--- src/rtl/rv_elastic_buffer.sv ---
// rtl/rv_elastic_buffer.sv - parametrised ready/valid elastic buffer with occupancy count, flush and optional bypass
//
// Purpose:
//   DEPTH-entry circular FIFO between an ingress and an egress ready/valid
//   pair. i_ready depends only on registered occupancy and flush. Without
//   bypass, e_valid/e_data depend only on registered state and flush.
//
// Optional feature macro: RV_ELASTIC_BUFFER_BYPASS_EN
//   When defined, an empty buffer presents the ingress word on the egress
//   side in the same cycle (0-cycle latency). If it is consumed directly it
//   is never written.
//
// Parameters:
//   DATA_W  payload width in bits (>=1)
//   DEPTH   entry count, power of two, >=2
//
// Ports:
//   clk      clock, all state on rising edge
//   rst      asynchronous active-high reset
//   flush    synchronous discard of all stored entries (wins over push/pop)
//   i_valid  ingress valid
//   i_ready  ingress ready
//   i_data   ingress payload
//   e_valid  egress valid
//   e_ready  egress ready
//   e_data   egress payload
//   count    registered occupancy, 0..DEPTH
module rv_elastic_buffer #(
  parameter int DATA_W = 8,
  parameter int DEPTH  = 2
) (
  input  logic                       clk,
  input  logic                       rst,
  input  logic                       flush,
  input  logic                       i_valid,
  output logic                       i_ready,
  input  logic [DATA_W-1:0]          i_data,
  output logic                       e_valid,
  input  logic                       e_ready,
  output logic [DATA_W-1:0]          e_data,
  output logic [$clog2(DEPTH+1)-1:0] count
);

  localparam int PW = $clog2(DEPTH);
  localparam int CW = $clog2(DEPTH+1);

  logic [DATA_W-1:0] mem [DEPTH];
  logic [PW-1:0]     wr_ptr;
  logic [PW-1:0]     rd_ptr;
  logic [CW-1:0]     cnt;

  logic full;
  logic empty;
  logic push;
  logic pop;
  logic wr_en;
  logic rd_en;

  assign full  = (cnt == CW'(DEPTH));
  assign empty = (cnt == '0);

  // Registered-state only: a full buffer never accepts in the cycle it pops.
  assign i_ready = !full && !flush;
  assign push    = i_valid && i_ready;
  assign pop     = e_valid && e_ready;

`ifdef RV_ELASTIC_BUFFER_BYPASS_EN
  logic bypass;

  assign bypass  = empty && !flush && i_valid;
  assign e_valid = bypass || (!empty && !flush);
  assign e_data  = empty ? i_data : mem[rd_ptr];
  // A bypassed word taken in the same cycle never touches storage.
  assign wr_en   = push && !(bypass && e_ready);
  assign rd_en   = pop && !bypass;
`else
  assign e_valid = !empty && !flush;
  assign e_data  = mem[rd_ptr];
  assign wr_en   = push;
  assign rd_en   = pop;
`endif

  assign count = cnt;

  // Payload storage is intentionally not reset or flushed; pointers gate it.
  always_ff @(posedge clk) begin
    if (wr_en) begin
      mem[wr_ptr] <= i_data;
    end
  end

  always_ff @(posedge clk or posedge rst) begin
    if (rst) begin
      wr_ptr <= '0;
      rd_ptr <= '0;
      cnt    <= '0;
    end else if (flush) begin
      wr_ptr <= '0;
      rd_ptr <= '0;
      cnt    <= '0;
    end else begin
      if (wr_en) begin
        wr_ptr <= wr_ptr + PW'(1);
      end
      if (rd_en) begin
        rd_ptr <= rd_ptr + PW'(1);
      end
      unique case ({wr_en, rd_en})
        2'b10:   cnt <= cnt + CW'(1);
        2'b01:   cnt <= cnt - CW'(1);
        default: cnt <= cnt;
      endcase
    end
  end

endmodule

--- config.mk ---
export PLATFORM = asap7
export DESIGN_NAME = rv_elastic_buffer
export DESIGN_NICKNAME = d
export VERILOG_FILES = /design/src/rtl/rv_elastic_buffer.sv
export SDC_FILE = /design/constraint.sdc
export NUM_CORES = 1
export LEC_CHECK = 0
export BUFFER_PORTS_ARGS = -buffer_cell BUFx2_ASAP7_75t_R
export CORE_ASPECT_RATIO = 0.8
export CORE_MARGIN = 2.5
export CORE_UTILIZATION = 54
export CORNER = BC
export CTS_CLUSTER_SIZE = 14
export DETAILED_ROUTE_END_ITERATION = 10
export MAX_ROUTING_LAYER = M5
export PLACE_DENSITY = 0.8
export SLEW_MARGIN = 30
export SYNTH_ARGS = -nofsm -noshare
export SYNTH_HDL_FRONTEND = slang
export SYNTH_SLANG_ARGS = --single-unit
--- constraint.sdc ---
# times in ps, capacitances in fF
create_clock -name clk -period 206 [get_ports clk]
set_clock_uncertainty 10 [all_clocks]
set_input_delay 20.6 -clock clk [delete_from_list [all_inputs] [get_ports clk]]
set_output_delay 20.6 -clock clk [all_outputs]
set_load 1 [all_outputs]
* After elaboration in Yosys (flattened, before gate mapping) *
Memories as Yosys holds them, arrays and structs flattened.
Cells that the tools add are included.
Widths: inputs -> output; s select.

storage, ports and cells
  register bits = 4
  RAM bits = 16
  input port bits = 13
  output and inout bits = 12
  memories = 1

memory list
  memory  depth  bits a word  read ports  clocked after memory_dff  wr ports  line  source
  mem     2      8            1           0                         1         47    logic [DATA_W-1:0] mem [DEPTH];

operators by class
  $add $sub $neg = 4
  eq/ne operators = 3
  multiplexer cells = 8
  reduce and logical (&&, ||, !) cells = 11

operator list
  kind                 count
  $mux 1               6
  $eq 2x2->1 const B   2
  $logic_and 1x1->1    4
  $pmux 2 s2           1
  $reduce_bool 2->1    2
  $logic_not 1->1      3
  $reduce_bool 3->1    1
  $add 1x1->1 const B  2
  $add 2x1->2 const B  1
  $eq 2x1->1 const B   1
  $logic_not 2->1      1
  $mux 2               1
  $sub 2x1->2 const B  1

* Depth between registers and ports, before layout *
Gate-level depths: netlist of run 1.

  depth in word-level cells = 7
  depth in mapped cells = 5

* Least setup slack after synthesis of run 1 *
No wires, ideal clock.

  kind = register to register
  from = register cnt[0], in the netlist count[0]
  to = memory mem[0][0]
  library setup time = 15.0 ps
  arrival = 143.1 ps
  data required time = 181.0 ps
  setup slack = 37.9 ps
  stages on the path, launching flop included = 6
  path buffers = 1
  period minus slack after synthesis = 168.1 ps
  cell sequence = DFFASRHQNx1 INVx5 OA211x2 BUFx6f AND2x4 AO21x2

on the way
  word-level cells in the longest chain between the ends = 6

RTL lines
  what                          line  source
  start, declared               50    logic [CW-1:0] cnt;
  start signal, assigned        109   2'b10: cnt <= cnt + CW'(1);
  start signal, assigned        110   2'b01: cnt <= cnt - CW'(1);
  start signal, assigned        111   default: cnt <= cnt;
  $eq 2x2->1                    59    assign full = (cnt == CW'(DEPTH));
  $logic_not 1->1               63    assign i_ready = !full && !flush;
  $logic_and 1x1->1             63
  $logic_and 1x1->1             64    assign push = i_valid && i_ready;
  $mux 1                        87    if (wr_en) begin
  $mux 1 (implied by the code)  88    mem[wr_ptr] <= i_data;
  end, declared                 47

No other way between the ends.

* Final worst setup path of run 1 *
  from = register cnt[1], in the netlist count[1]
  to = output i_ready

on the way
  word-level cells in the longest chain between the ends = 3

RTL lines
  what               line  source
  $eq 2x2->1         59
  $logic_not 1->1    63
  $logic_and 1x1->1  63
  end, declared      36    output logic i_ready,

No other way between the ends.

==> impl_metrics.tcl, run 1 <==
set metrics [dict create \
    wl_m2_um 113 \
    overflow 0 \
    whs_ps 1.25 \
    cp.arrival_ps 159 \
    max_freq_mhz 5290 \
    synth_commonest_cells "OA21x2, DFFHQNx1, INVx1, NAND2x1, OR3x1" \
    fin_tns_setup_ps 0 \
    cts.sink_count 20 \
    m2_usage 0.0714 \
    cap_violations 0 \
    ys_ff_latch 20 \
    synthArstFlopShare 0.200 \
    grt_pass1_vias 984 \
    post-place-ws_ps 28.7 \
    drt-vias-per-instance 5.81 \
    p_leak_nw 9.91 \
    power_density_nw_per_um2 23900 \
    cts_buffer_depth 2 \
    cts_tree "done" \
    critPathLaunchType "register" \
    cp_top_family "flip-flops" \
    fillers 120 \
    drive_gt1_frac 0.548 \
    h-tree-depth 1 \
    dpl.hpwl_um 221 \
    path_clk_slew_ps 28 \
    drv_slew 0 \
    cp_cell_sequence "INVx3 > NAND2x1 > AND2x2 > BUFx2" \
    m4_usage 0.0236 \
    crit_fanout 6 \
    synth.yosys.seq_area_share 0.420 \
    cts_resized 0 \
    synth_comb_area_leader "compound AO/OA/AOI/OAI gates" \
    dr_wl_m4_um 32 \
    power_uw 445 \
    io_buffers 24 \
    synth_most_common_cell "OA21x2" \
    post-place-cells 167 \
    syn_area_per_cell_um2 0.133 \
    wl_m3_um 128 \
    m3_usage 0.0623 \
    clock_latency_ps 35 \
    critPathRequiredTime_ps 175 \
    critPathMaxStageDelay_ps 62 \
    grt_busiest_layer "M2" \
    worstSetupPathType "reg -> out" \
    cts_setup_buffers 0 \
    cts_root_buffer "BUFx2" \
    yosysWarnings 1 \
    die-area_um2 105 \
    final_area_um2 18.6 \
    synthAdderAreaFrac 0 \
    yosys-top-cells-area "DFFHQNx1, OA21x2, DFFASRHQNx1, AOI21x1, NAND2x1" \
    slowest_stage "DFFASRHQNx1" \
    peakVddDrop_mv 12.6 \
    period_minus_slack_ps 189 \
    initial_core_util 0.589 \
    yosys_most_used_dff "DFFHQNx1" \
    syn_to_final_growth_pct 26.8 \
    routedWlPerCell_um 1.59 \
    status "complete, no violations" \
    die_y_um 9.67 \
    cts_buffers 3 \
    finalHoldViolCount 0 \
    synthCells 111 \
    synth_area_leader_cell "DFFHQNx1" \
    hold_class "in -> reg" \
    core_region_area_um2 25.0 \
    placed_cell_area_um2 17.2 \
    setup_viol_count_final 0 \
    synth_compound_area_frac 0.308 \
    grt.total_usage 0.0463 \
    ant_nets 0 \
    io_pins 25 \
    post-route-drc-count 0 \
    rsz0062_at_grt "false" \
    die_x_um 10.8 \
    grt_max_degree 20 \
    netlist_area_um2 14.7 \
    yosys.area_share.xor_xnor 0.0109 \
    crit_buf_inv 2 \
    tightest_slew_ps 63.6 \
    drt-pass1-iter-count 2 \
    drtIter0Drc 28 \
    grt_pass1_wl_um 478 \
    drt_wl_total_um 297 \
    slew_headroom 0.801 \
    multi_input_area_um2 7.26 \
    nNetsFinal 169 \
    fin_ws_ps 16.8 \
    n_antenna_cell 0 \
    synth-simple-area-share 0.174 \
    dr_total_vias 1086 \
    rows 16 \
    regArea_um2 6.18 \
    gp_congestion 0.532 \
    final.period_utilization 0.918 \
    critPathCaptureType "primary output" \
    synth.distinct_cells 23 \
    stdcell_count 187 \
    synth_top_cell_area_share 0.317 \
    fin_util 0.747 \
]
[worst min-delay path, cell delays in order]
cell	delay [ps]
BUFx2	11
BUFx2	13
AO21x2	16
[registers in the layout, indices dropped and copies added (netlist names)]
register  count
count         2
wr_ptr        1
rd_ptr        1
mem          16
[report_power, final]
group / switching (mW) / leakage (nW) / internal [mW]
Sequential: 0.0208 / 2.84 / 0.192
Clock: 0.0486 / 0.179 / 0.0226
Combinational: 0.0671 / 6.89 / 0.0939
[cells in the final DEF (no fill, tap or decap)]
cell type / synthesis / final
BUFx3: 0 / 2
OR2x2: 1 / 1
INVx1: 11 / 11
INVx5: 1 / 1
INVx3: 1 / 2
DFFHQNx1: 16 / 16
NOR2x2: 1 / 1
AO21x1: 3 / 3
BUFx2: 3 / 43
NAND2x1: 11 / 11
NOR2x1: 2 / 2
AND2x2: 2 / 2
AOI21x1: 9 / 9
OA211x2: 2 / 2
OA21x2: 18 / 18
INVx2: 1 / 1
DFFASRHQNx1: 4 / 4
XOR2x2: 1 / 1
TIEHIx1: 1 / 4
AO211x2: 1 / 1
AND2x4: 1 / 1
AO21x2: 9 / 9
OR3x1: 10 / 10
[timing repair]
action / in CTS / in global routing
setup endpoints to repair: 0 / 0
hold buffers: 14 / 2
endpoints found under the hold margin: 16 / 2
[layer usage]
| metal | vias up | part of all wire |
|---|---|---|
| M6 | 0 | 0 |
| M3 | 50 | 0.43 |
| M2 | 565 | 0.38 |
| M5 | 0 | 0.074 |
| M1 | 451 | - |
| M4 | 20 | 0.11 |
| M7 | - | 0 |
[path summary, 6_finish.rpt]
kind	startpoint	to	slack, ps	cells past startpoint
worst max register to register	count[0]$_DFFE_PP0P_	wr_ptr$_DFFE_PP0P_	28	4
worst max-delay path	count[1]$_DFFE_PP0P_	i_ready	17	4
min in group asynchronous	rst	rd_ptr$_DFFE_PP0P_	4	5
max in group asynchronous	rst	count[0]$_DFFE_PP0P_	166	5
worst min-delay path	i_data[7]	mem[0][7]$_DFFE_PP_	1	3
worst min register to register	mem[1][5]$_DFFE_PP_	mem[1][5]$_DFFE_PP_	37	2
[area by class of cell]
class | count | area share
multi-input combinational | 71 | 0.389
timing repair buffer | 42 | 0.166
clock buffer | 3 | 0.0117
inverter | 14 | 0.0383
clock inverter | 1 | 0.00391
tap | 32 | 0.0500
tie | 4 | 0.00938
sequential | 20 | 0.332
[cells by family after synthesis]
family | after synthesis
AND/OR/NAND/NOR | 28
AO/OA/AOI/OAI | 42
XOR/XNOR | 1
other | 1
buffers and inverters | 19
flip-flops | 20
No activity file was read; power rests on OpenSTA's default activity.
==> inputs of run 2 (changes only) <==
==> constraint.sdc (replaced) <==
# times in ps, capacitances in fF
create_clock -name clk -period 206 [get_ports clk]
set_clock_uncertainty 10 [all_clocks]
set_input_delay 41.2 -clock clk [delete_from_list [all_inputs] [get_ports clk]]
set_output_delay 41.2 -clock clk [all_outputs]
set_load 1 [all_outputs]
==> run 2 against run 1 <==
  * Final area fell by 3.8%
  * Register-to-register slack improved by 7 ps
  * Final cell count fell by 6.4%
  * Die area did not move
  * Utilization fell by 2.9 points
  * Non-clock buffer count fell by 12
  * Sequential share of layout area rose by 1.3 points
  * Flip-flop and latch count did not move
  * Setup slack got worse by 11 ps
  * Routed wire length fell by 4.7%
  * Clock-buffer cell count did not move
  * Critical path type unchanged
  * Largest power group unchanged
  * Highest routed layer unchanged
==> impl_metrics.tcl, run 2 (synthesis gave the netlist of run 1 again) <==
set metrics [dict create \
    cts_buffer_depth 2 \
    critPathLaunchType "register" \
    overflow 0 \
    core_region_area_um2 25.0 \
    fin_util 0.718 \
    final_area_um2 17.9 \
    status "complete, no violations" \
    cts_buffers 3 \
    dpl.hpwl_um 225 \
    wl_m3_um 115 \
    io_buffers 24 \
    max_freq_mhz 4990 \
    rr_startpoint "count[1]$_DFFE_PP0P_" \
    path_clk_slew_ps 27 \
    die_y_um 9.67 \
    drive_gt1_frac 0.510 \
    p_leak_nw 9.78 \
    die_x_um 10.8 \
    stdcell_count 175 \
    clock_latency_ps 35 \
    cap_violations 0 \
    dr_wl_m4_um 31 \
    top_layer "M5" \
    gp_congestion 0.527 \
    critPathRequiredTime_ps 155 \
    rsz0062_at_grt "false" \
    grt_max_degree 20 \
    largest-register "mem" \
    fin_tns_setup_ps 0 \
    period_minus_slack_ps 200 \
    post-route-drc-count 0 \
    grt_pass1_vias 897 \
    placed_cell_area_um2 17.2 \
    drt_wl_total_um 283 \
    fillers 119 \
    cp-startpoint "rd_ptr$_DFFE_PP0P_" \
    h-tree-depth 1 \
    rows 16 \
    endpoint "e_data[1]" \
    post-place-ws_ps 29.7 \
    initial_core_util 0.589 \
    n_antenna_cell 0 \
    fin_ws_ps 5.55 \
    r2r_end "mem[0][5]$_DFFE_PP_" \
    setup_viol_count_final 0 \
    cts_tree "done" \
    final_common_cell "BUFx2" \
    die-area_um2 105 \
    io_pins 25 \
    final.period_utilization 0.973 \
    hold_class "in -> reg" \
    drtIter0Drc 21 \
    slew_headroom 0.832 \
    power_uw 442 \
    drt-vias-per-instance 5.84 \
    syn_to_final_growth_pct 21.9 \
    slowest_stage "DFFASRHQNx1" \
    post-place-cells 167 \
    reg2reg_depth 4 \
    largest_register_ffs 16 \
    drv_slew 0 \
    whs_ps 3.78 \
    cp_cell_sequence "BUFx6f > NAND2x1 > OA21x2 > BUFx2" \
    power_density_nw_per_um2 24600 \
    r2r_slack_ps 36 \
    drt-pass1-iter-count 2 \
    finalHoldViolCount 0 \
    cts.sink_count 20 \
    cts_root_buffer "BUFx2" \
    routedWlPerCell_um 1.62 \
    grt_pass1_wl_um 433 \
    grt.total_usage 0.0429 \
    cp.arrival_ps 149 \
    crit_fanout 17 \
    peakVddDrop_mv 13.8 \
    wl_m2_um 112 \
    nNetsFinal 157 \
    critPathMaxStageDelay_ps 47 \
    layout_common_cells "BUFx2, OA21x2, DFFHQNx1" \
    critPathCaptureType "primary output" \
    tightest_slew_ps 53.9 \
    ant_nets 0 \
    worstSetupPathType "reg -> out" \
    dr_total_vias 1022 \
]
## run 2: worst min path at each step
stage,from,to,cells past startpoint
floorplan,flush,count[1]$_DFFE_PP0P_,1
global placement,mem[1][5]$_DFFE_PP_,mem[1][5]$_DFFE_PP_,2
detailed placement,mem[1][5]$_DFFE_PP_,mem[1][5]$_DFFE_PP_,2
CTS,flush,count[1]$_DFFE_PP0P_,2
global route,flush,count[1]$_DFFE_PP0P_,2
finish,flush,count[1]$_DFFE_PP0P_,2
## run 2: report_power, final
part / switching, mW / total [mW] / internal (mW) / leakage (nW)
Sequential: 0.0186 / 0.211 / 0.192 / 2.84
Combinational: 0.0683 / 0.161 / 0.0924 / 6.75
Clock: 0.0476 / 0.0702 / 0.0226 / 0.179
Total: 0.134 / 0.442 / 0.307 / 9.78
## run 2: worst max-delay path: cells and delay by family, from the launching register on
kind,cells,cell delay [ps]
flops,1,47
compound gates,1,17
simple gates,1,11
buf+inv,2,34
## run 2: layout make-up
type | instances | area (um^2) | area share
Tie cell | 4 | 0.175 | 0.00976
Timing Repair Buffer | 30 | 2.38 | 0.133
Clock buffer | 3 | 0.219 | 0.0122
Inverter | 14 | 0.714 | 0.0398
Multi-Input combinational cell | 71 | 7.26 | 0.405
Clock inverter | 1 | 0.0729 | 0.00407
Sequential cell | 20 | 6.18 | 0.345
Tap cell | 32 | 0.933 | 0.0520
## run 2: repair_timing
item,CTS,global route
resized for setup,0,3
setup buffers,1,2
endpoints found under the setup margin,1,9
endpoints found under the hold margin,4,0
pin swaps,0,0
hold buffers,1,0
## run 2: layer usage
metal,global-route usage,up-vias
M7,-,-
M6,-,0
M5,0.0182,0
M4,0.0221,19
M3,0.0562,47
M2,0.0663,529
M1,-,427
==> inputs of run 3 (changes only) <==
==> config.mk (replaced) <==
export PLATFORM = asap7
export DESIGN_NAME = rv_elastic_buffer
export DESIGN_NICKNAME = d
export VERILOG_FILES = /design/src/rtl/rv_elastic_buffer.sv
export SDC_FILE = /design/constraint.sdc
export NUM_CORES = 1
export LEC_CHECK = 0
export CORE_MARGIN = 2.5
export CORE_UTILIZATION = 55
export CORNER = BC
export CTS_CLUSTER_SIZE = 14
export DETAILED_ROUTE_END_ITERATION = 10
export DONT_BUFFER_PORTS = 1
export MAX_ROUTING_LAYER = M5
export PLACE_DENSITY = 0.73
export SLEW_MARGIN = 30
export SYNTH_ARGS = -nofsm -noshare
export SYNTH_HDL_FRONTEND = slang
export SYNTH_SLANG_ARGS = --single-unit
==> run 3 against run 2 <==
  * Combinational power shrank 18%
  * Largest power group unchanged
  * Critical endpoint is now i_ready
  * Hold slack lost 2.3 ps
  * Highest routed layer unchanged
  * Register-to-register slack lost 7 ps
  * Largest cell class unchanged
==> impl_metrics.tcl, run 3 (synthesis gave the netlist of run 1 again) <==
set metrics [dict create \
    critPathRequiredTime_ps 155 \
    syn_to_final_growth_pct 14.3 \
    endpoint "i_ready" \
    overflow 0 \
    grt_pass1_wl_um 444 \
    initial_core_util 0.590 \
    critPathLaunchType "register" \
    io_pins 25 \
    final_common_cell "OA21x2" \
    cap_violations 0 \
    gp_congestion 0.553 \
    drt-vias-per-instance 6.04 \
    core_region_area_um2 24.9 \
    power_uw 418 \
    r2r_end "wr_ptr$_DFFE_PP0P_" \
    r2r_slack_ps 29 \
    regArea_um2 6.18 \
    slew_headroom 0.775 \
    cp.arrival_ps 145 \
    crit_fanout 6 \
    ant_nets 0 \
    multi_input_area_um2 7.26 \
    layout_common_cells "OA21x2, DFFHQNx1, BUFx2" \
    path_clk_slew_ps 26 \
    finalHoldViolCount 0 \
    rsz0062_at_grt "false" \
    period_minus_slack_ps 196 \
    drtIter0Drc 34 \
    largest_register_ffs 16 \
    drive_gt1_frac 0.453 \
    drt-pass1-iter-count 2 \
    peakVddDrop_mv 11.6 \
    status "complete, no violations" \
    die_y_um 10.2 \
    cts_tree "done" \
    nNetsFinal 142 \
    cts_resized 0 \
    dpl.hpwl_um 219 \
    grt_max_degree 18 \
    grt_pass1_vias 937 \
    whs_ps 1.46 \
    worstSetupPathType "reg -> out" \
    final_area_um2 16.8 \
    tightest_slew_ps 72.0 \
    p_leak_nw 8.77 \
    cts_buffers 3 \
    hold_class "in -> reg" \
    cts_hold_buf 12 \
    dr_total_vias 991 \
    rows 18 \
    setup_viol_count_final 0 \
    critPathCaptureType "primary output" \
    grt.total_usage 0.0446 \
    post-route-drc-count 0 \
    fillers 163 \
    wl_m3_um 115 \
    max_freq_mhz 5090 \
    clock_latency_ps 34 \
    power_density_nw_per_um2 24900 \
    reg2reg_depth 4 \
    cts_setup_buffers 0 \
    rr_startpoint "count[0]$_DFFE_PP0P_" \
    final.period_utilization 0.953 \
    cts_root_buffer "BUFx2" \
    placed_cell_area_um2 15.6 \
    h-tree-depth 1 \
    largest-register "mem" \
    drt_wl_total_um 285 \
    cp-startpoint "count[1]$_DFFE_PP0P_" \
    dr_wl_m4_um 46 \
    die-area_um2 103 \
    cts.sink_count 20 \
    drv_slew 0 \
    fin_tns_setup_ps 0 \
    io_buffers 0 \
    wl_m2_um 103 \
    cts_buffer_depth 2 \
    routedWlPerCell_um 1.74 \
    die_x_um 10.2 \
    n_antenna_cell 0 \
]
## run 3: cell count changes in the layout (fill, tap and decap cells not counted)
cell and change:
BUFx6f -2, BUFx2 -13
## run 3: worst min path at each step
stage          startpoint                    to  depth (start not counted)
3_3_place_gp        flush  count[1]$_DFFE_PP0P_                          1
6_report            flush    rd_ptr$_DFFE_PP0P_                          2
4_1_cts             flush    rd_ptr$_DFFE_PP0P_                          2
3_5_place_dp        flush  count[1]$_DFFE_PP0P_                          1
2_1_floorplan       flush  count[1]$_DFFE_PP0P_                          1
5_1_grt             flush    wr_ptr$_DFFE_PP0P_                          2
## run 3: area by class of cell
class,count,share of cell area
inverters,14,0.0425
well taps,36,0.0624
flip-flops and latches,20,0.368
repair buffers,15,0.0676
tie cells,4,0.0104
clock buffers,3,0.0130
clock inverters,1,0.00434
multi-input cells,71,0.432
## run 3: metal layers
layer | vias to the layer above | part of all wire | track usage
M2 | 536 | 0.36 | 0.0683
M1 | 397 | - | -
M7 | - | 0 | -
M3 | 46 | 0.40 | 0.0556
M5 | 0 | 0.067 | 0.0165
M4 | 12 | 0.16 | 0.0303
M6 | 0 | 0 | -
## run 3: through the flow
step	instances	setup slack, ps	utilization
2_1_floorplan	114	37.9	-
3_3_place_gp	148	29.8	0.627
3_5_place_dp	148	26.5	0.627
4_1_cts	164	9.14	0.674
5_1_grt	164	4.76	0.674
6_report	164	9.63	0.674
## run 3: report_power, final
group / internal [mW] / leakage, nW / total (mW) / switching (mW)
registers: 0.192 / 2.84 / 0.215 / 0.0231
clock network: 0.0226 / 0.179 / 0.0711 / 0.0485
logic: 0.0754 / 5.75 / 0.132 / 0.0561
## run 3: critical path: stages, from the launching register on
cell,delay (ps)
DFFASRHQNx1,62
INVx3,14
NAND2x1,14
AND2x2,19
